This design was run with modified .lib files in place of the original ASAP7 PDK's. Gate delays, capacitances and power were changed (see the excerpt below), so these are not the results of the original ASAP7. The PDK's .lef, .gds and wire RC files are unchanged.

File: src/rtl/if_fetch_queue.sv
// if_fetch_queue
// Instruction fetch front end for the 5-stage RV32 pipeline. Owns the fetch
// PC, issues sequential word reads to a synchronous-read instruction SRAM,
// buffers returned words in a DEPTH-entry prefetch FIFO and hands one
// {pc, instr} pair per cycle to decode under valid/ready.
//
// Ports:
//   clk, rst        clock, synchronous active-high reset
//   im_req/im_addr  SRAM read request and word address (data next cycle)
//   im_rdata        SRAM read data, valid one cycle after im_req
//   redirect_*      flush everything and restart fetch at redirect_pc
//   out_valid/ready decode handshake on the FIFO head
//   out_pc/pc4      head PC and head PC + 4 (0 / 4 when empty)
//   out_instr       head instruction (NOP when empty)
module if_fetch_queue #(
   parameter int          DEPTH    = 4,
   parameter logic [31:0] RESET_PC = 32'h0000_0000
) (
   input  logic        clk,
   input  logic        rst,
   output logic        im_req,
   output logic [31:0] im_addr,
   input  logic [31:0] im_rdata,
   input  logic        redirect_valid,
   input  logic [31:0] redirect_pc,
   output logic        out_valid,
   input  logic        out_ready,
   output logic [31:0] out_pc,
   output logic [31:0] out_pc4,
   output logic [31:0] out_instr
);

   localparam int          PTR_W = $clog2(DEPTH);
   localparam int          CNT_W = PTR_W + 1;
   localparam logic [31:0] NOP   = 32'h0000_0013;

   typedef struct packed {
      logic [31:0] pc;
      logic [31:0] instr;
   } entry_t;

   logic [31:0]      fetch_pc_q, fetch_pc_d;
   logic             inflight_q, inflight_d;
   logic [31:0]      inflight_pc_q, inflight_pc_d;
   entry_t           fifo_q [DEPTH];
   entry_t           fifo_d [DEPTH];
   logic [PTR_W-1:0] rd_ptr_q, rd_ptr_d;
   logic [PTR_W-1:0] wr_ptr_q, wr_ptr_d;
   logic [CNT_W-1:0] count_q, count_d;

   logic             head_vld;
   logic             pop;
   logic             push;
   logic [CNT_W:0]   credit;

   always_comb begin
      head_vld = !rst && (count_q != '0);
      // A redirect flushes the head, so a same-cycle pop is dropped.
      pop      = head_vld && out_ready && !redirect_valid;
      push     = !rst && !redirect_valid && inflight_q;
      // Occupancy the FIFO will reach once the in-flight word lands; issuing
      // only while this is below DEPTH means a push never sees a full FIFO.
      credit   = {1'b0, count_q} + {{CNT_W{1'b0}}, inflight_q} - {{CNT_W{1'b0}}, pop};
      im_req   = !rst && !redirect_valid && (credit < (CNT_W+1)'(DEPTH));
      im_addr  = rst ? RESET_PC : fetch_pc_q;

      fetch_pc_d    = fetch_pc_q;
      inflight_d    = inflight_q;
      inflight_pc_d = inflight_pc_q;
      fifo_d        = fifo_q;
      rd_ptr_d      = rd_ptr_q;
      wr_ptr_d      = wr_ptr_q;
      count_d       = count_q;

      if (redirect_valid) begin
         // The response arriving now belongs to the old stream: drop it.
         fetch_pc_d = {redirect_pc[31:2], 2'b00};
         inflight_d = 1'b0;
         rd_ptr_d   = '0;
         wr_ptr_d   = '0;
         count_d    = '0;
      end else begin
         if (push) begin
            fifo_d[wr_ptr_q] = '{pc: inflight_pc_q, instr: im_rdata};
            wr_ptr_d         = wr_ptr_q + 1'b1;
         end
         if (pop) rd_ptr_d = rd_ptr_q + 1'b1;
         count_d    = count_q + CNT_W'(push) - CNT_W'(pop);
         inflight_d = im_req;
         if (im_req) begin
            inflight_pc_d = fetch_pc_q;
            fetch_pc_d    = fetch_pc_q + 32'd4;
         end
      end
   end

   // Outputs come only from FIFO registers; no bypass from im_rdata.
   always_comb begin
      out_valid = head_vld;
      out_pc    = head_vld ? fifo_q[rd_ptr_q].pc    : 32'h0;
      out_instr = head_vld ? fifo_q[rd_ptr_q].instr : NOP;
      out_pc4   = out_pc + 32'd4;
   end

   always_ff @(posedge clk) begin
      if (rst) begin
         fetch_pc_q    <= RESET_PC;
         inflight_q    <= 1'b0;
         inflight_pc_q <= 32'h0;
         rd_ptr_q      <= '0;
         wr_ptr_q      <= '0;
         count_q       <= '0;
         for (int i = 0; i < DEPTH; i++) fifo_q[i] <= '0;
      end else begin
         fetch_pc_q    <= fetch_pc_d;
         inflight_q    <= inflight_d;
         inflight_pc_q <= inflight_pc_d;
         rd_ptr_q      <= rd_ptr_d;
         wr_ptr_q      <= wr_ptr_d;
         count_q       <= count_d;
         for (int i = 0; i < DEPTH; i++) fifo_q[i] <= fifo_d[i];
      end
   end

endmodule
File: config.mk
export PLATFORM = asap7
export DESIGN_NAME = if_fetch_queue
export DESIGN_NICKNAME = d
export VERILOG_FILES = /design/src/rtl/if_fetch_queue.sv
export SDC_FILE = /design/constraint.sdc
export NUM_CORES = 1
export LEC_CHECK = 0
export ABC_CLOCK_PERIOD_IN_PS = 550
export BUFFER_PORTS_ARGS = -buffer_cell BUFx2_ASAP7_75t_R
export CELL_PAD_IN_SITES_DETAIL_PLACEMENT = 0
export CELL_PAD_IN_SITES_GLOBAL_PLACEMENT = 2
export CORE_MARGIN = 1
export CORE_UTILIZATION = 40
export CORNER = WC
export CTS_BUF_LIST = BUFx4_ASAP7_75t_R
export DETAILED_ROUTE_END_ITERATION = 10
export GPL_ROUTABILITY_DRIVEN = 0
export PLACE_DENSITY_LB_ADDON = 0.12
export SLEW_MARGIN = 20
export SYNTH_ARGS = -nofsm -noshare
export SYNTH_HDL_FRONTEND = slang
export SYNTH_SLANG_ARGS = --single-unit
export TNS_END_PERCENT = 10
export WC_NLDM_LIB_FILES = /design/modified/asap7sc7p5t_AO_RVT_SS_nldm_211120.lib /design/modified/asap7sc7p5t_INVBUF_RVT_SS_nldm_220122.lib /design/modified/asap7sc7p5t_OA_RVT_SS_nldm_211120.lib /design/modified/asap7sc7p5t_SIMPLE_RVT_SS_nldm_211120.lib /design/modified/asap7sc7p5t_SEQ_RVT_SS_nldm_220123.lib
File: constraint.sdc
# times in ps, capacitances in fF
create_clock -name clk -period 550 [get_ports clk]
set_input_delay 82.5 -clock clk [delete_from_list [all_inputs] [get_ports clk]]
set_output_delay 82.5 -clock clk [all_outputs]
set_load 5 [all_outputs]
File: asap7_excerpts/config.mk
# Some lines of asap7/config.mk
# A value set with ?= is a default, which the design's own settings replace.
export DONT_USE_CELLS          = *x1p*_ASAP7* *xp*_ASAP7*
export DONT_USE_CELLS          += SDF* ICG*
export PLACE_DENSITY ?= 0.60
export MIN_ROUTING_LAYER       ?= M2
export MIN_CLK_ROUTING_LAYER   ?= M4
export MAX_ROUTING_LAYER       ?= M7
File: asap7_excerpts/tech.lef
# Some lines of asap7/lef/asap7_tech_1x_201209.lef
LAYER M2
  TYPE ROUTING ;
  DIRECTION HORIZONTAL ;
  WIDTH 0.018 ;
  PITCH 0.045 0.036 ;
END M2
LAYER M3
  TYPE ROUTING ;
  DIRECTION VERTICAL ;
  PITCH 0.036 ;
  WIDTH 0.018 ;
END M3
LAYER M4
  TYPE ROUTING ;
  DIRECTION HORIZONTAL ;
  PITCH 0.048 ;
  WIDTH 0.024 ;
END M4
LAYER M5
  TYPE ROUTING ;
  DIRECTION VERTICAL ;
  PITCH 0.048 ;
  WIDTH 0.024 ;
END M5
LAYER M6
  TYPE ROUTING ;
  DIRECTION HORIZONTAL ;
  PITCH 0.064 ;
  WIDTH 0.032 ;
END M6
LAYER M7
  TYPE ROUTING ;
  DIRECTION VERTICAL ;
  PITCH 0.064 ;
  WIDTH 0.032 ;
  TYPE ROUTING ;
  DIRECTION VERTICAL ;
END M7
# Some lines of asap7/lef/asap7sc7p5t_28_R_1x_220121a.lef
SITE asap7sc7p5t
  CLASS CORE ;
  SIZE 0.054 BY 0.270 ;
END asap7sc7p5t
File: asap7_excerpts/setRC.tcl
# Some lines of asap7/setRC.tcl
# Resistance in kohm and capacitance in fF, per um of wire. Final timing uses extracted values instead.
set_layer_rc -layer M2 -resistance 4.62311E-02 -capacitance 1.84542E-01
set_layer_rc -layer M3 -resistance 3.63251E-02 -capacitance 1.53955E-01
set_layer_rc -layer M4 -resistance 2.03083E-02 -capacitance 1.89434E-01
set_layer_rc -layer M5 -resistance 1.93005E-02 -capacitance 1.71593E-01
set_layer_rc -layer M6 -resistance 1.18619E-02 -capacitance 1.76146E-01
set_layer_rc -layer M7 -resistance 1.25311E-02 -capacitance 1.47030E-01
set_wire_rc -signal -resistance 3.23151E-02 -capacitance 1.73323E-01
set_wire_rc -clock -resistance 5.13971E-02 -capacitance 1.44549E-01
File: asap7_excerpts/modified/cells.lib
/* modified .lib (not the original values) */
/* Excerpt of the modified library that the flow read. It holds, for a selection of cell families,
   the type with the most total area after synthesis of the first run. Some cells of the worst setup
   path after synthesis of the first run are included. Some of that path's arcs have their delay
   table, with only the index points near the path's slews and loads. Of an arc's conditions, only
   those that set its delay on the path are kept. Further tables are examples, with their first few
   index points only. Units and nominal conditions, the same in each file, are given once.
   Everything else is left out. */
/* /design/modified/asap7sc7p5t_AO_RVT_SS_nldm_211120.lib (modified) */
library (asap7sc7p5t_AO_RVT_SS_nldm_211120) {
  delay_model : table_lookup;
  capacitive_load_unit (1,ff);
  leakage_power_unit : "1pW";
  time_unit : "1ps";
  voltage_unit : "1V";
  input_threshold_pct_fall : 50;
  input_threshold_pct_rise : 50;
  nom_voltage : 0.63;
  output_threshold_pct_fall : 50;
  output_threshold_pct_rise : 50;
  slew_lower_threshold_pct_fall : 10;
  slew_lower_threshold_pct_rise : 10;
  slew_upper_threshold_pct_fall : 90;
  slew_upper_threshold_pct_rise : 90;
  lu_table_template (delay_template_7x7_x1) {
    variable_1 : input_net_transition;
    variable_2 : total_output_net_capacitance;
  }
  cell (AO211x2_ASAP7_75t_R) {
    area : 0.23328;
    leakage_power () {
      value : 2614.34;
    }
    pin (Y) {
      direction : output;
      function : "(A1 * A2) + (B) + (C)";
      timing () {
        related_pin : "A1";
        timing_sense : positive_unate;
        timing_type : combinational;
        cell_rise (delay_template_7x7_x1) {
          index_1 ("5, 10, 20");
          index_2 ("1.44, 2.88, 5.76");
          values ( \
            "31.002, 35.9491, 44.3971", \
            "32.1383, 37.0826, 45.5338", \
            "34.6032, 39.5432, 47.9906" \
          );
        }
      }
    }
    pin (A1) {
      direction : input;
      capacitance : 0.683271;
    }
    pin (A2) {
      direction : input;
      capacitance : 0.643122;
    }
    pin (B) {
      direction : input;
      capacitance : 0.622082;
    }
    pin (C) {
      direction : input;
      capacitance : 0.65426;
    }
  }
}
/* /design/modified/asap7sc7p5t_INVBUF_RVT_SS_nldm_220122.lib (modified) */
library (asap7sc7p5t_INVBUF_RVT_SS_nldm_211120) {
  lu_table_template (delay_template_7x7_x1) {
    variable_1 : input_net_transition;
    variable_2 : total_output_net_capacitance;
  }
  power_lut_template (power_template_7x7_x1) {
    variable_1 : input_transition_time;
    variable_2 : total_output_net_capacitance;
  }
  cell (BUFx2_ASAP7_75t_R) {
    area : 0.0729;
    leakage_power () {
      value : 2772.27;
    }
    pin (Y) {
      direction : output;
      function : "A";
      timing () {
        related_pin : "A";
        timing_sense : positive_unate;
        timing_type : combinational;
        cell_fall (delay_template_7x7_x1) {
          index_1 ("5, 10, 20");
          index_2 ("1.44, 2.88, 5.76, 11.52");
          values ( \
            "26.0288, 30.3971, 37.8227, 51.4167", \
            "27.5817, 31.9359, 39.3721, 52.9799", \
            "30.9809, 35.3506, 42.7768, 56.4086" \
          );
        }
      }
      internal_power () {
        related_pin : "A";
        rise_power (power_template_7x7_x1) {
          index_1 ("5, 10, 20");
          index_2 ("1.44, 2.88, 5.76");
          values ( \
            "0.110917, 0.115969, 0.119922", \
            "0.109383, 0.114266, 0.118262", \
            "0.10601, 0.110147, 0.114366" \
          );
        }
      }
    }
    pin (A) {
      direction : input;
      capacitance : 0.4052;
    }
  }
  cell (INVx1_ASAP7_75t_R) {
    area : 0.04374;
    leakage_power () {
      value : 622.299;
    }
    pin (Y) {
      direction : output;
      function : "!A";
      timing () {
        related_pin : "A";
        timing_sense : negative_unate;
        timing_type : combinational;
        cell_rise (delay_template_7x7_x1) {
          index_1 ("10, 20, 40");
          index_2 ("1.44, 2.88, 5.76");
          values ( \
            "9.69081, 15.1577, 26.0194", \
            "11.817, 17.2962, 28.145", \
            "15.8275, 21.7744, 32.6546" \
          );
        }
      }
    }
    pin (A) {
      direction : input;
      capacitance : 0.578766;
    }
  }
}
/* /design/modified/asap7sc7p5t_OA_RVT_SS_nldm_211120.lib (modified) */
library (asap7sc7p5t_OA_RVT_SS_nldm_211120) {
  lu_table_template (delay_template_7x7_x1) {
    variable_1 : input_net_transition;
    variable_2 : total_output_net_capacitance;
  }
  power_lut_template (power_template_7x7_x1) {
    variable_1 : input_transition_time;
    variable_2 : total_output_net_capacitance;
  }
  cell (OA211x2_ASAP7_75t_R) {
    area : 0.11664;
    leakage_power () {
      value : 3411.97;
    }
    pin (Y) {
      direction : output;
      function : "(A1 * B * C) + (A2 * B * C)";
      internal_power () {
        related_pin : "C";
        when : "(!A1 * A2 * B)";
        rise_power (power_template_7x7_x1) {
          index_1 ("5, 10, 20");
          index_2 ("1.44, 2.88, 5.76");
          values ( \
            "0.0908485, 0.0932293, 0.0966143", \
            "0.0904214, 0.0928091, 0.0962256", \
            "0.0896692, 0.0922465, 0.0956151" \
          );
        }
      }
    }
    pin (A1) {
      direction : input;
      capacitance : 0.325813;
    }
    pin (A2) {
      direction : input;
      capacitance : 0.34661;
    }
    pin (B) {
      direction : input;
      capacitance : 0.262758;
    }
    pin (C) {
      direction : input;
      capacitance : 0.270112;
    }
  }
  cell (OA21x2_ASAP7_75t_R) {
    area : 0.10206;
    pin (Y) {
      direction : output;
      function : "(A1 * B) + (A2 * B)";
      timing () {
        related_pin : "B";
        timing_sense : positive_unate;
        timing_type : combinational;
        when : "(A1 * !A2)";
        cell_rise (delay_template_7x7_x1) {
          index_1 ("20, 40");
          index_2 ("1.44, 2.88");
          values ( \
            "33.1237, 38.5699", \
            "37.7762, 43.2192" \
          );
        }
      }
    }
    pin (A1) {
      direction : input;
      capacitance : 0.369364;
    }
    pin (A2) {
      direction : input;
      capacitance : 0.390905;
    }
    pin (B) {
      direction : input;
      capacitance : 0.382758;
    }
  }
}
/* /design/modified/asap7sc7p5t_SIMPLE_RVT_SS_nldm_211120.lib (modified) */
library (asap7sc7p5t_SIMPLE_RVT_SS_nldm_211120) {
  lu_table_template (delay_template_7x7_x1) {
    variable_1 : input_net_transition;
    variable_2 : total_output_net_capacitance;
  }
  cell (AND2x2_ASAP7_75t_R) {
    area : 0.08748;
    leakage_power () {
      value : 2687.57;
    }
    pin (Y) {
      direction : output;
      function : "(A * B)";
    }
    pin (A) {
      direction : input;
      capacitance : 0.416171;
    }
    pin (B) {
      direction : input;
      capacitance : 0.456061;
    }
  }
  cell (AND4x1_ASAP7_75t_R) {
    area : 0.10206;
    pin (Y) {
      direction : output;
      function : "(A * B * C * D)";
      timing () {
        related_pin : "B";
        timing_sense : positive_unate;
        timing_type : combinational;
        cell_rise (delay_template_7x7_x1) {
          index_1 ("40, 80");
          index_2 ("0.72, 1.44");
          values ( \
            "25.1707, 28.4564", \
            "29.3581, 32.7696" \
          );
        }
      }
    }
    pin (A) {
      direction : input;
      capacitance : 0.514347;
    }
    pin (B) {
      direction : input;
      capacitance : 0.475175;
    }
    pin (C) {
      direction : input;
      capacitance : 0.471797;
    }
    pin (D) {
      direction : input;
      capacitance : 0.489627;
    }
  }
  cell (AND5x1_ASAP7_75t_R) {
    area : 0.11664;
    pin (Y) {
      direction : output;
      function : "(A * B * C * D * E)";
      timing () {
        related_pin : "E";
        timing_sense : positive_unate;
        timing_type : combinational;
        cell_rise (delay_template_7x7_x1) {
          index_1 ("5, 10, 20");
          index_2 ("5.76, 11.52");
          values ( \
            "46.7348, 66.0129", \
            "47.3768, 66.6376", \
            "48.3788, 67.649" \
          );
        }
      }
    }
    pin (A) {
      direction : input;
      capacitance : 0.447352;
    }
    pin (B) {
      direction : input;
      capacitance : 0.40277;
    }
    pin (C) {
      direction : input;
      capacitance : 0.401539;
    }
    pin (D) {
      direction : input;
      capacitance : 0.401271;
    }
    pin (E) {
      direction : input;
      capacitance : 0.436629;
    }
  }
  cell (FAx1_ASAP7_75t_R) {
    area : 0.20412;
    leakage_power () {
      value : 2730.37;
    }
    pin (CON) {
      direction : output;
      function : "(!A * !B) + (!A * !CI) + (!B * !CI)";
      timing () {
        related_pin : "A";
        timing_sense : negative_unate;
        timing_type : combinational;
        cell_rise (delay_template_7x7_x1) {
          index_1 ("5, 10");
          index_2 ("0.72, 1.44, 2.88");
          values ( \
            "24.9607, 32.9459, 48.7821", \
            "26.4188, 34.4284, 50.3025" \
          );
        }
      }
    }
    pin (SN) {
      direction : output;
      function : "(A * B * !CI) + (A * !B * CI) + (!A * B * CI) + (!A * !B * !CI)";
    }
    pin (A) {
      direction : input;
      capacitance : 1.39558;
    }
    pin (B) {
      direction : input;
      capacitance : 1.52701;
    }
    pin (CI) {
      direction : input;
      capacitance : 1.15876;
    }
  }
  cell (NAND2x1_ASAP7_75t_R) {
    area : 0.08748;
    leakage_power () {
      value : 1060.7;
    }
    pin (Y) {
      direction : output;
      function : "(!A) + (!B)";
      timing () {
        related_pin : "A";
        timing_sense : negative_unate;
        timing_type : combinational;
        cell_rise (delay_template_7x7_x1) {
          index_1 ("5, 10, 20");
          index_2 ("0.72, 1.44, 2.88");
          values ( \
            "14.1904, 18.69, 27.4996", \
            "15.7491, 20.2874, 29.1335", \
            "19.1029, 23.6136, 32.46" \
          );
        }
      }
    }
    pin (A) {
      direction : input;
      capacitance : 0.860156;
    }
    pin (B) {
      direction : input;
      capacitance : 0.859733;
    }
  }
  cell (NOR2x1_ASAP7_75t_R) {
    area : 0.08748;
    leakage_power () {
      value : 1636.56;
    }
    pin (Y) {
      direction : output;
      function : "(!A * !B)";
      timing () {
        related_pin : "A";
        timing_sense : negative_unate;
        timing_type : combinational;
        cell_rise (delay_template_7x7_x1) {
          index_1 ("5, 10, 20");
          index_2 ("0.72, 1.44, 2.88");
          values ( \
            "11.2952, 15.0618, 22.5127", \
            "12.6172, 16.4117, 23.8933", \
            "14.9058, 18.7287, 26.2557" \
          );
        }
      }
    }
    pin (A) {
      direction : input;
      capacitance : 0.930803;
    }
    pin (B) {
      direction : input;
      capacitance : 0.946097;
    }
  }
  cell (OR2x2_ASAP7_75t_R) {
    area : 0.08748;
    pin (Y) {
      direction : output;
      function : "(A) + (B)";
      timing () {
        related_pin : "A";
        timing_sense : positive_unate;
        timing_type : combinational;
        cell_fall (delay_template_7x7_x1) {
          index_1 ("20, 40");
          index_2 ("1.44, 2.88, 5.76");
          values ( \
            "28.7706, 32.5939, 38.881", \
            "32.3269, 36.1259, 42.4486" \
          );
        }
      }
    }
    pin (A) {
      direction : input;
      capacitance : 0.321663;
    }
    pin (B) {
      direction : input;
      capacitance : 0.331038;
    }
  }
  cell (OR3x1_ASAP7_75t_R) {
    area : 0.08748;
    leakage_power () {
      value : 1069.55;
    }
    pin (Y) {
      direction : output;
      function : "(A) + (B) + (C)";
    }
    pin (A) {
      direction : input;
      capacitance : 0.373442;
    }
    pin (B) {
      direction : input;
      capacitance : 0.347414;
    }
    pin (C) {
      direction : input;
      capacitance : 0.347768;
    }
  }
  cell (TIELOx1_ASAP7_75t_R) {
    area : 0.04374;
    leakage_power () {
      value : 1.96633;
    }
    pin (L) {
      direction : output;
      function : "0";
    }
  }
  cell (XOR2x2_ASAP7_75t_R) {
    area : 0.16038;
    leakage_power () {
      value : 5233.53;
    }
    pin (Y) {
      direction : output;
      function : "(A * !B) + (!A * B)";
      timing () {
        related_pin : "B";
        timing_sense : negative_unate;
        timing_type : combinational;
        when : "A";
        cell_fall (delay_template_7x7_x1) {
          index_1 ("20, 40");
          index_2 ("2.88, 5.76, 11.52");
          values ( \
            "32.0162, 37.2194, 46.8154", \
            "35.0429, 40.2395, 49.8495" \
          );
        }
      }
    }
    pin (A) {
      direction : input;
      capacitance : 0.821837;
    }
    pin (B) {
      direction : input;
      capacitance : 0.874121;
    }
  }
}
/* /design/modified/asap7sc7p5t_SEQ_RVT_SS_nldm_220123.lib (modified) */
library (asap7sc7p5t_SEQ_RVT_SS_nldm_220123) {
  lu_table_template (delay_template_7x7) {
    variable_1 : input_net_transition;
    variable_2 : total_output_net_capacitance;
  }
  power_lut_template (passive_power_template_7x1) {
    variable_1 : input_transition_time;
  }
  cell (DFFHQNx1_ASAP7_75t_R) {
    area : 0.2916;
    leakage_power () {
      value : 4627.91;
    }
    pin (QN) {
      direction : output;
      function : "IQN";
      timing () {
        related_pin : "CLK";
        timing_sense : non_unate;
        timing_type : rising_edge;
        cell_rise (delay_template_7x7) {
          index_1 ("5, 10, 20");
          index_2 ("0.72, 1.44, 2.88");
          values ( \
            "53.048, 58.9317, 68.566", \
            "54.4394, 60.3191, 69.958", \
            "57.2731, 63.1491, 72.7843" \
          );
        }
      }
    }
    pin (CLK) {
      direction : input;
      capacitance : 0.294781;
      internal_power () {
        when : "(!D * !QN)";
        fall_power (passive_power_template_7x1) {
          index_1 ("5, 10");
          values ( \
            "0.43325, 0.431231" \
          );
        }
      }
    }
    pin (D) {
      direction : input;
      capacitance : 0.346319;
    }
    ff (IQN,IQNN) {
      clocked_on : "CLK";
      next_state : "!D";
    }
  }
}
The following results are with the modified .lib, not the original.
**After elaboration in Yosys (flattened, before gate mapping)**

Index checks and enable logic that the tools add are counted.

- Register bits: 328
- Bits of input ports: 68
- Output and inout port bits: 130
- Logic and storage cells: 55

- Add/sub/neg operators: 8
- Order comparisons: 4
- Mux-type cells: 11
- Bitwise operators: 3
- Reduce and logical (&&, ||, !) cells: 14

Operators with widths:

| operator | count |
|---|---|
| $bwmux 256 | 1 |
| $mux 64 | 3 |
| $mux 32 | 5 |
| $bmux 64 s2 | 1 |
| $demux 64 s2 | 1 |
| $add 32x3->32 const B | 2 |
| $logic_and 1x1->1 | 7 |
| $ge 3x3->1 const B | 2 |
| $not 2->3 | 2 |
| $add 2x1->2 const B | 2 |
| $add 3x1->4 | 1 |
| $lt 4x3->1 const B | 1 |
| $reduce_and 2->1 | 2 |
| $sub 4x1->4 | 1 |
| $add 3x1->3 | 1 |
| $lt 3x1->1 const B | 1 |
| $reduce_bool 3->1 | 1 |
| $sub 3x1->3 | 1 |
| $logic_not 1->1 | 2 |
| $reduce_bool 2->1 | 1 |
| $reduce_or 2->1 | 1 |
| $not 1->1 | 1 |

**Depth between registers and ports, before layout**

Gate-level depths: netlist of the first run.

- Depth after elaboration: 9
- Gate-level depth with buffers: 12

**Least setup slack after synthesis of the first run**

No wires, ideal clock.

- Path kind: input port to output port
- Start point: in rst
- End point: out out_pc4[18]
- Data arrival time: 413.6 ps
- Required time: 467.5 ps
- Path slack: 53.9 ps
- Stages: 10
- Buffers on the path: 4
- Cell sequence: BUFx2 > OR2x2 > INVx1 > BUFx2 > BUFx2 > OA21x2 > BUFx2 > AND4x1 > AND5x1 > XOR2x2

- Cells in the longest elaborated chain, start to end: 4

RTL lines:

| item | RTL line | source |
|---|---|---|
| start: declaration | 20 | `input logic rst,` |
| $logic_not 1->1 | 57 | `head_vld = !rst && (count_q != '0);` |
| $logic_and 1x1->1 | 57 |  |
| $mux 32 | 100 | `out_pc = head_vld ? fifo_q[rd_ptr_q].pc : 32'h0;` |
| via out_pc[6] | 28 | `output logic [31:0] out_pc,` |
| $add 32x3->32 | 102 | `out_pc4 = out_pc + 32'd4;` |
| end: declaration | 29 | `output logic [31:0] out_pc4,` |

The timed path passes the listed nets, and every way through them passes these cells.

**Worst setup path after layout of the first run**

- Start point: reg rd_ptr_q[0]
- End point: out out_pc4[14]

- Cells in the longest elaborated chain, start to end: 6

RTL lines:

| item | RTL line | source |
|---|---|---|
| start: declaration | 47 | `logic [PTR_W-1:0] rd_ptr_q, rd_ptr_d;` |
| start signal: assignment | 118 | `rd_ptr_q <= rd_ptr_d;` |
| $not 2->3 (implied by the code) | 100 |  |
| $bmux 64 s2 | 100 |  |
| $mux 64 (2 in a row) | -- |  |
| $mux 32 | 100 |  |
| $add 32x3->32 | 102 |  |

Every way passes these cells. The select of a mux whose other input is x is not followed.

**Use of the excerpt's cells after synthesis of the first run**

Instances and area:

| cell type | count | area of all instances (um^2) |
|---|---|---|
| DFFHQNx1 | 316 | 92.146 |
| OA211x2 | 382 | 44.556 |
| BUFx2 | 499 | 36.377 |
| NAND2x1 | 297 | 25.982 |
| OR3x1 | 119 | 10.410 |
| INVx1 | 170 | 7.436 |
| OA21x2 | 66 | 6.736 |
| NOR2x1 | 54 | 4.724 |
| AND2x2 | 48 | 4.199 |
| AO211x2 | 14 | 3.266 |
| XOR2x2 | 18 | 2.887 |
| OR2x2 | 17 | 1.487 |
| AND4x1 | 8 | 0.816 |
| AND5x1 | 6 | 0.700 |
| FAx1 | 1 | 0.204 |
| TIELOx1 | 1 | 0.044 |
| types not in the excerpt (26) | 163 | 19.216 |
| all cells | 2,179 | 261.186 |

**Cell delays on the worst setup path before layout of the first run**

No wires, ideal clock.

- Path kind: input port to output port
- Arrival at the input port: 82.5 ps

Arc by arc:

| cell type | timing arc | edge in and out | input transition (ps) | load capacitance (fF) | cell delay (ps) |
|---|---|---|---|---|---|
| BUFx2 | A -> Y | fall -> fall | 0.0 | 4.23 | 32.3 |
| OR2x2 | A -> Y | fall -> fall | 26.6 | 0.98 | 28.7 |
| INVx1 | A -> Y | fall -> rise | 11.3 | 1.94 | 11.8 |
| BUFx2 | A -> Y | rise -> rise | 18.5 | 4.33 | 37.1 |
| BUFx2 | A -> Y | rise -> rise | 34.2 | 4.05 | 41.3 |
| OA21x2 | B -> Y | rise -> rise | 32.7 | 0.41 | 32.2 |
| BUFx2 | A -> Y | rise -> rise | 11.7 | 8.14 | 46.6 |
| AND4x1 | B -> Y | rise -> rise | 59.2 | 1.38 | 30.3 |
| AND5x1 | E -> Y | rise -> rise | 16.8 | 1.78 | 34.7 |
| XOR2x2 | B -> Y | rise -> fall | 20.9 | 5.00 | 36.0 |

- Data arrival time: 413.6 ps
- Required time: 467.5 ps
- Path slack: 53.9 ps

The following results are with the modified .lib, not the original.
==> results of run 1 <==
==> sequential cells by signal, indices dropped and copies added, names as in the netlist <==
signal / count
fetch_pc_q: 30
fifo_q: 248
count_q: 3
rd_ptr_q: 2
inflight_pc_q: 30
wr_ptr_q: 2
inflight_q: 1
==> cells in the final DEF (no fill, tap or decap), drive strengths merged, types with 15 or more instances in the layout <==
master    n
AO32     15
AND3     19
OR3     119
BUF     423
NAND2   297
DFFHQN  316
XOR2     18
NOR2     56
OA211   382
OA21     66
INV     185
AOI21    20
AO21     25
AND2     48
OR2      17
==> report_power, final <==
| group | switching (mW) | internal (mW) |
|---|---|---|
| clock | 0.157 | 0.183 |
| combinational | 0.0470 | 0.0332 |
| sequential | 0.0105 | 0.530 |
==> final timing paths <==
| kind | endpoint | slack (ps) | cells after the start |
|---|---|---|---|
| hold reg to reg | inflight_pc_q[6]$_SDFFE_PP0P_ | 72 | 2 |
| hold / removal | fetch_pc_q[29]$_SDFFE_PP0P_ | 17 | 5 |
| setup / recovery | out_pc4[14] | -93 | 9 |
| setup reg to reg | fetch_pc_q[27]$_SDFFE_PP0P_ | 109 | 7 |
==> worst max-delay path, delay by kind of cell, from the launching register on <==
| kind | cells | cell delay, ps |
|---|---|---|
| xor+xnor | 1 | 36 |
| flops | 1 | 101 |
| simple gates | 2 | 40 |
| buf+inv | 3 | 99 |
| compound gates | 3 | 141 |
==> metal layers <==
metal  vias to the layer above  GRT usage  wire (um)
M3                         848     0.2018       3174
M7                           -          0          0
M6                           0          0          0
M4                         222    0.02166        408
M2                       10010     0.2172       2471
M5                           0    0.02243        203
M1                        6874          -          -
==> metrics by stage <==
stage	utilization	total power, mW	cells
detailed placement	0.3864	0.6346	2147
finish	0.4207	0.9658	2341
global placement	0.3864	0.6346	2147
floorplan	-	0.6222	2184
CTS	0.4151	0.9733	2332
global route	0.4207	1.002	2341
==> synthesized netlist by cell type (2+ instances only) <==
| master | instances |
|---|---|
| BUFx2 | 499 |
| OA211x2 | 382 |
| DFFHQNx1 | 316 |
| NAND2x1 | 297 |
| INVx1 | 170 |
| OR3x1 | 119 |
| OA21x2 | 66 |
| NOR2x1 | 54 |
| AND2x2 | 48 |
| AO21x1 | 25 |
| AOI21x1 | 20 |
| AND3x1 | 19 |
| XOR2x2 | 18 |
| OR2x2 | 17 |
| AO32x1 | 15 |
| AO211x2 | 14 |
| XNOR2x2 | 13 |
| BUFx3 | 12 |
| OAI21x1 | 11 |
| AND4x1 | 8 |
| OR4x1 | 8 |
| AND5x1 | 6 |
| BUFx6f | 5 |
| OR5x1 | 5 |
| AOI211x1 | 4 |
| AOI22x1 | 4 |
| AO221x1 | 3 |
| OR4x2 | 3 |
| AOI221x1 | 2 |
| NOR2x2 | 2 |
| OA221x2 | 2 |
| OA222x2 | 2 |
==> final cells by class <==
| cell class | instances | share of cell area |
|---|---|---|
| well taps | 236 | 0.02529 |
| inverters | 170 | 0.02770 |
| flip-flops and latches | 316 | 0.3388 |
| multi-input cells | 1175 | 0.4563 |
| clock inverters | 15 | 0.002465 |
| repair buffers | 334 | 0.1151 |
| clock buffers | 89 | 0.03338 |
| tie cells | 6 | 0.0009644 |
==> kinds of logic after synthesis <==
group                      after synthesis
xor gates and xnor gates                32
other                                    1
AOI/OAI and AO/OA                      553
and+or+nand+nor                        589
DFF                                    316
adders and majority gates                1
buffers and inverters                  687
==> repair_timing <==
action                                  in CTS  in global routing
gates resized for setup                    102                 74
endpoints found under the hold margin       96                  2
pin swaps                                    9                 17
setup buffers                                8                  5
endpoints found under the setup margin      67                 82
hold buffers                                69                  2
cloned                                       4                  2
==> reports/metrics.yaml, run 1 <==
detailed_routing:
  route.vias.total: 17950
  route.final.wire_length_mm: 6.258
  wl_per_cell_um: 2.673
  drt.antenna.violating_nets: 0
  viasPerCell: 7.667
  drt_pre_antenna_iters: 4
  drt-initial-drc-count: 473
  drc: 0
grt:
  grt_start_max_net_pins: 90
  grt_remaining_overflow: 0
  grt_pass1_wl_mm: 9.237
  globalRouteTotalUtil: 0.09545
  via_count_of_the_first_global_routing_pass: 16280
placed_design:
  buffer_ports.inserted: 189
  total_placed_instance_area_um2: 249.9
  dp.final_hpwl_mm: 3.862
  detailedPlace.worstSlack_ps: 21.21
floorplanning:
  dieWidth_um: 27.55
  initial_core_util: 0.4038
  row_count: 94
  core_um2: 646.9
  chipHeight_um: 27.55
  area_enclosed_by_the_die_boundary_um2: 759.2
  io-pin-count: 198
worst_hold_path:
  holdCritPathClass: "in2reg"
  hold_path.startpoint: "redirect_pc[29]"
logic_synthesis:
  synth_flop_cell: "DFFHQNx1"
  netlist_instances: 2179
  area_fraction_in_compound_gates_after_synthesis: 0.2508
  yosys.area_share.adder: 0.0007815
  synthSimpleGateAreaFrac: 0.2007
  synth_top_cell_area_share: 0.3528
  post_synth_instance_area_um2: 261.2
  ys_seq_elements: 316
  synthXorXnorAreaFrac: 0.01971
  postSynth.asyncResetShare: 0
  synth_comb_area_leader: "compound AO/OA/AOI/OAI gates"
  synthTopCellsByArea: "DFFHQNx1 35%, OA211x2 17%, BUFx2 14%"
  synth_top_cell_by_area: "DFFHQNx1"
  post_synth.cell_area_avg_um2: 0.1199
  number_of_synthesis_warnings: 1
  netlist-cell-type-count: 42
  seq_area_frac_synth: 0.3528
sta:
  setup_slack_ps: -92.89
  aggregate_negative_setup_slack_ps: -1762
  finalHoldViolCount: 0
  max_slew_margin: 0.3321
  achievable-frequency_mhz: 1555
  period_needed_ps: 642.9
  setup_viol: 33
  rsz0062_at_grt: "true"
  holdWs_ps: 17.15
  clock-skew-final_ps: 9.012
  tightestPinTransition_ps: 213.7
  final-max-slew-violation-count: 0
  finalCritPeriodShare: 1.169
setup_path:
  critical_path.max_stage_delay_ps: 101
  crit_required_ps: 468
  endpoint_kind: "primary output"
  timing.critical_path.fanout_max: 6
  cp_slowest_cell: "DFFHQNx3"
  critical_path_arrival_ps: 560
  rr_startpoint: "fetch_pc_q[3]$_SDFFE_PP0P_"
  category_of_the_worst_setup_path_launch_point: "register"
  critical_path_class: "reg2out"
  critical_path.cell_chain: "BUFx12f, BUFx12f, OA211x2, AO21x2, AND2x2, OA211x2, NAND2x1, XNOR2x2, BUFx3"
  timing.critical_path.from: "rd_ptr_q[0]$_SDFFE_PP0P_"
clocking:
  clockBufferDepth: 3
  cts_root_buffer: "BUFx4"
  clk_transition_reported_paths_ps: 21
  htree_num_levels: 2
  cts_num_sinks: 316
  cts_made_buffers: 60
  skew_pair_late_insertion_delay_ps: 135
  tritoncts: "done"
run_status:
  outcome: "finished with violations"
  violated_checks: "setup timing"
layout:
  fillers: 3347
  antenna_cells: 0
  multi_input_area_um2: 124.2
  ratio_of_cells_with_drive_above_1_in_the_final_layout: 0.4836
  nets: 2132
  sequential_cell_area_um2: 92.20
  fin_area_um2: 272.1
  area_growth_syn_to_layout_pct: 4.192
power_and_ir_drop:
  power.density_cell_area_mw_per_mm2: 3549
  total_leakage_power_nw: 5546
  worst_ir_drop_vdd_uv: 1079
flow_run:
  timing.max_cap.violations: 0
Note: power is estimated with default switching activity, not from simulation.
==> run 2, diff against run 1 <==
--- a/config.mk
+++ b/config.mk
@@ -5,12 +5,13 @@
 export SDC_FILE = /design/constraint.sdc
 export NUM_CORES = 1
 export LEC_CHECK = 0
-export ABC_CLOCK_PERIOD_IN_PS = 550
+export ABC_CLOCK_PERIOD_IN_PS = 560
 export BUFFER_PORTS_ARGS = -buffer_cell BUFx2_ASAP7_75t_R
 export CELL_PAD_IN_SITES_DETAIL_PLACEMENT = 0
 export CELL_PAD_IN_SITES_GLOBAL_PLACEMENT = 2
+export CORE_ASPECT_RATIO = 1.2
 export CORE_MARGIN = 1
-export CORE_UTILIZATION = 40
+export CORE_UTILIZATION = 36
 export CORNER = WC
 export CTS_BUF_LIST = BUFx4_ASAP7_75t_R
 export DETAILED_ROUTE_END_ITERATION = 10
==> constraint.sdc (replaced) <==
# times in ps, capacitances in fF
create_clock -name clk -period 560 [get_ports clk]
set_input_delay 84 -clock clk [delete_from_list [all_inputs] [get_ports clk]]
set_output_delay 84 -clock clk [all_outputs]
set_load 5 [all_outputs]
The following results are with the modified .lib, not the original.
==> reports/metrics.yaml, run 2 (synthesis results as in run 1) <==
setup_path:
  cp_slowest_cell: "DFFHQNx3"
  critical_path_arrival_ps: 561  # about the same
  critical_path_class: "reg2out"
  endpoint_kind: "primary output"
  cp_num_buf_inv: 4  # +1
  category_of_the_worst_setup_path_launch_point: "register"
  critical_path.cell_chain: "BUFx12f, BUFx12f, OA211x2, OA221x2, AND4x2, OA211x2, BUFx3, XOR2x2, BUFx6f"
  family_with_the_most_delay_on_the_worst_path: "compound AO/OA/AOI/OAI gates"
  r2r_slack_ps: 117  # +9 ps
  crit_required_ps: 476  # +8 ps
  timing.critical_path.fanout_max: 8  # +2
  critical_path.max_stage_delay_ps: 94  # -7 ps
layout:
  fillers: 3523  # +5.3%
  layout.cells.most_common: "OA211x2"
  ratio_of_cells_with_drive_above_1_in_the_final_layout: 0.4872  # +0.003581
  area_growth_syn_to_layout_pct: 5.019
  antenna_cells: 0  # unchanged
  most-common-layout-cells: "382 x OA211x2, 313 x DFFHQNx1, 289 x NAND2x1"
  largest_reg_flops: 248  # unchanged
  biggestRegsByFlops: "fifo_q: 248 flops, fetch_pc_q: 30 flops, inflight_pc_q: 30 flops"
  final-instance-count-excl-fill: 2324  # -0.73%
  nets: 2135  # +0.14%
  registers.top_by_ff_count: "fifo_q"
sta:
  setup_slack_ps: -85.39  # +7.504 ps
  achievable-frequency_mhz: 1549
  max_slew_margin: 0.2769  # -0.05518
  holdWs_ps: 15.50  # -1.647 ps
  aggregate_negative_setup_slack_ps: -2809  # -1047 ps
  period_needed_ps: 645.4
  setup_viol: 58  # +76%
  rsz0062_at_grt: "true"
  tightestPinTransition_ps: 231.4  # +17.66 ps
  clock-skew-final_ps: 9.033  # +0.02096 ps
  finalCritPeriodShare: 1.152
  finalHoldViolCount: 0  # unchanged
  final-max-slew-violation-count: 0  # unchanged
power_and_ir_drop:
  power.density_cell_area_mw_per_mm2: 3485  # -1.8%
  share_clk_of_total_power: 0.357  # +0.005
  switching_power_mw: 0.2121  # -1.0%
  share_seq_of_total_power: 0.556  # -0.004
  part_of_the_total_power_dissipated_in_combinational_logic: 0.087  # about the same
  internal_power_mw: 0.7382  # -1.0%
  switching_portion_of_total_power: 0.2219  # about the same
  total_leakage_power_nw: 5715  # +3.1%
  worst_ir_drop_vdd_uv: 1259  # +17%
floorplanning:
  dieWidth_um: 26.59  # -3.5%
  area_enclosed_by_the_die_boundary_um2: 837.7  # +10%
  row_count: 108  # +15%
  chipHeight_um: 31.51  # +14%
  io-pin-count: 198  # unchanged
  core_um2: 714.9  # +11%
  initial_core_util: 0.3654  # -0.03841
detailed_routing:
  m3WireLength_mm: 2.971  # -6.4%
  route.vias.total: 18090  # +0.78%
  route.final.wire_length_mm: 6.349  # +1.5%
  wl_m2_mm: 2.768  # +12%
  drt_pre_antenna_iters: 5  # +1
  m4WireLength_um: 451  # +11%
  top_signal_layer_used: "M5"
  wl_per_cell_um: 2.732  # +2.2%
  drc: 0  # unchanged
  viasPerCell: 7.784  # +1.5%
  drt.antenna.violating_nets: 0  # unchanged
  drt-initial-drc-count: 427  # -9.7%
run_status:
  violated_checks: "setup timing"
  outcome: "finished with violations"
clocking:
  tritoncts: "done"
  cts_root_buffer: "BUFx4"
  clockBufferDepth: 3  # unchanged
  clk_transition_reported_paths_ps: 21  # about the same
  cts_num_sinks: 316  # unchanged
  cts_made_buffers: 60  # unchanged
  htree_num_levels: 2  # unchanged
  skew_pair_late_insertion_delay_ps: 136  # about the same
grt:
  grt_start_max_net_pins: 81  # -10%
  grt_remaining_overflow: 0  # unchanged
  globalRouteTotalUtil: 0.08814  # -0.007310
  via_count_of_the_first_global_routing_pass: 16110  # -1.0%
  grt_pass1_wl_mm: 9.363  # +1.4%
worst_hold_path:
  holdCritPathClass: "in2reg"
placed_design:
  buffer_ports.inserted: 189  # unchanged
  detailedPlace.worstSlack_ps: 30.57  # +9.363 ps
  dp_cells: 2122  # -1.2%
  dp.final_hpwl_mm: 3.869  # +0.18%
flow_run:
  timing.max_cap.violations: 0  # unchanged
[run 2: routing by layer]
metal  GRT usage  up-vias
M7             0        -
M6             0        0
M5       0.01658        0
M4       0.02282      158
M3        0.1716      841
M2        0.2186    10210
M1             -     6881
[run 2: tightest hold or removal path: stages]
cell and delay [ps]:
BUFx3 20, OR2x2 27, BUFx2 27, NOR2x1 8
[run 2: per-stage QoR]
step	cell area, um2	utilization	total power, mW
after floorplan	261.4	-	0.6112
after global placement	248.7	0.3478	0.6222
after detailed placement	248.7	0.3478	0.6221
after CTS	268.9	0.3762	0.9633
after global routing	274.3	0.3837	0.9928
final	274.3	0.3837	0.9560
[run 2: power by group through the flow]
stage	combinational (mW)	sequential (mW)	clock, mW
4_1_cts	0.0815	0.531	0.351
2_1_floorplan	0.0667	0.544	0
3_3_place_gp	0.0745	0.548	0
3_5_place_dp	0.0745	0.548	0
6_report	0.0829	0.531	0.342
5_1_grt	0.0886	0.532	0.373
[run 2: final timing paths]
kind / start / end / cells past startpoint
worst max register to register: fetch_pc_q[3]$_SDFFE_PP0P_ / fetch_pc_q[27]$_SDFFE_PP0P_ / 7
worst min register to register: fetch_pc_q[6]$_SDFFE_PP0P_ / inflight_pc_q[6]$_SDFFE_PP0P_ / 1
worst max-delay path: rd_ptr_q[0]$_SDFFE_PP0P_ / out_pc4[13] / 9
worst min-delay path: rst / count_q[1]$_SDFF_PP0_ / 4
[run 2: timing repair]
action / in CTS / in global routing
pin swaps: 19 / 27
hold buffers: 67 / 3
endpoints found under the setup margin: 70 / 81
gates cloned: 3 / 2
resized for setup: 125 / 119
setup buffers: 16 / 8
endpoints found under the hold margin: 94 / 3
[run 2: cell type report]
| type | instances | area [um2] | area share |
|---|---|---|---|
| inverter | 170 | 7.509 | 0.02737 |
| tap | 216 | 6.299 | 0.02296 |
| clock buffer | 92 | 9.390 | 0.03423 |
| clock inverter | 12 | 0.5249 | 0.001914 |
| multi-input combinational | 1175 | 124.8 | 0.4548 |
| timing repair buffer | 337 | 33.34 | 0.1216 |
| sequential | 316 | 92.20 | 0.3361 |
| tie | 6 | 0.2624 | 0.0009568 |
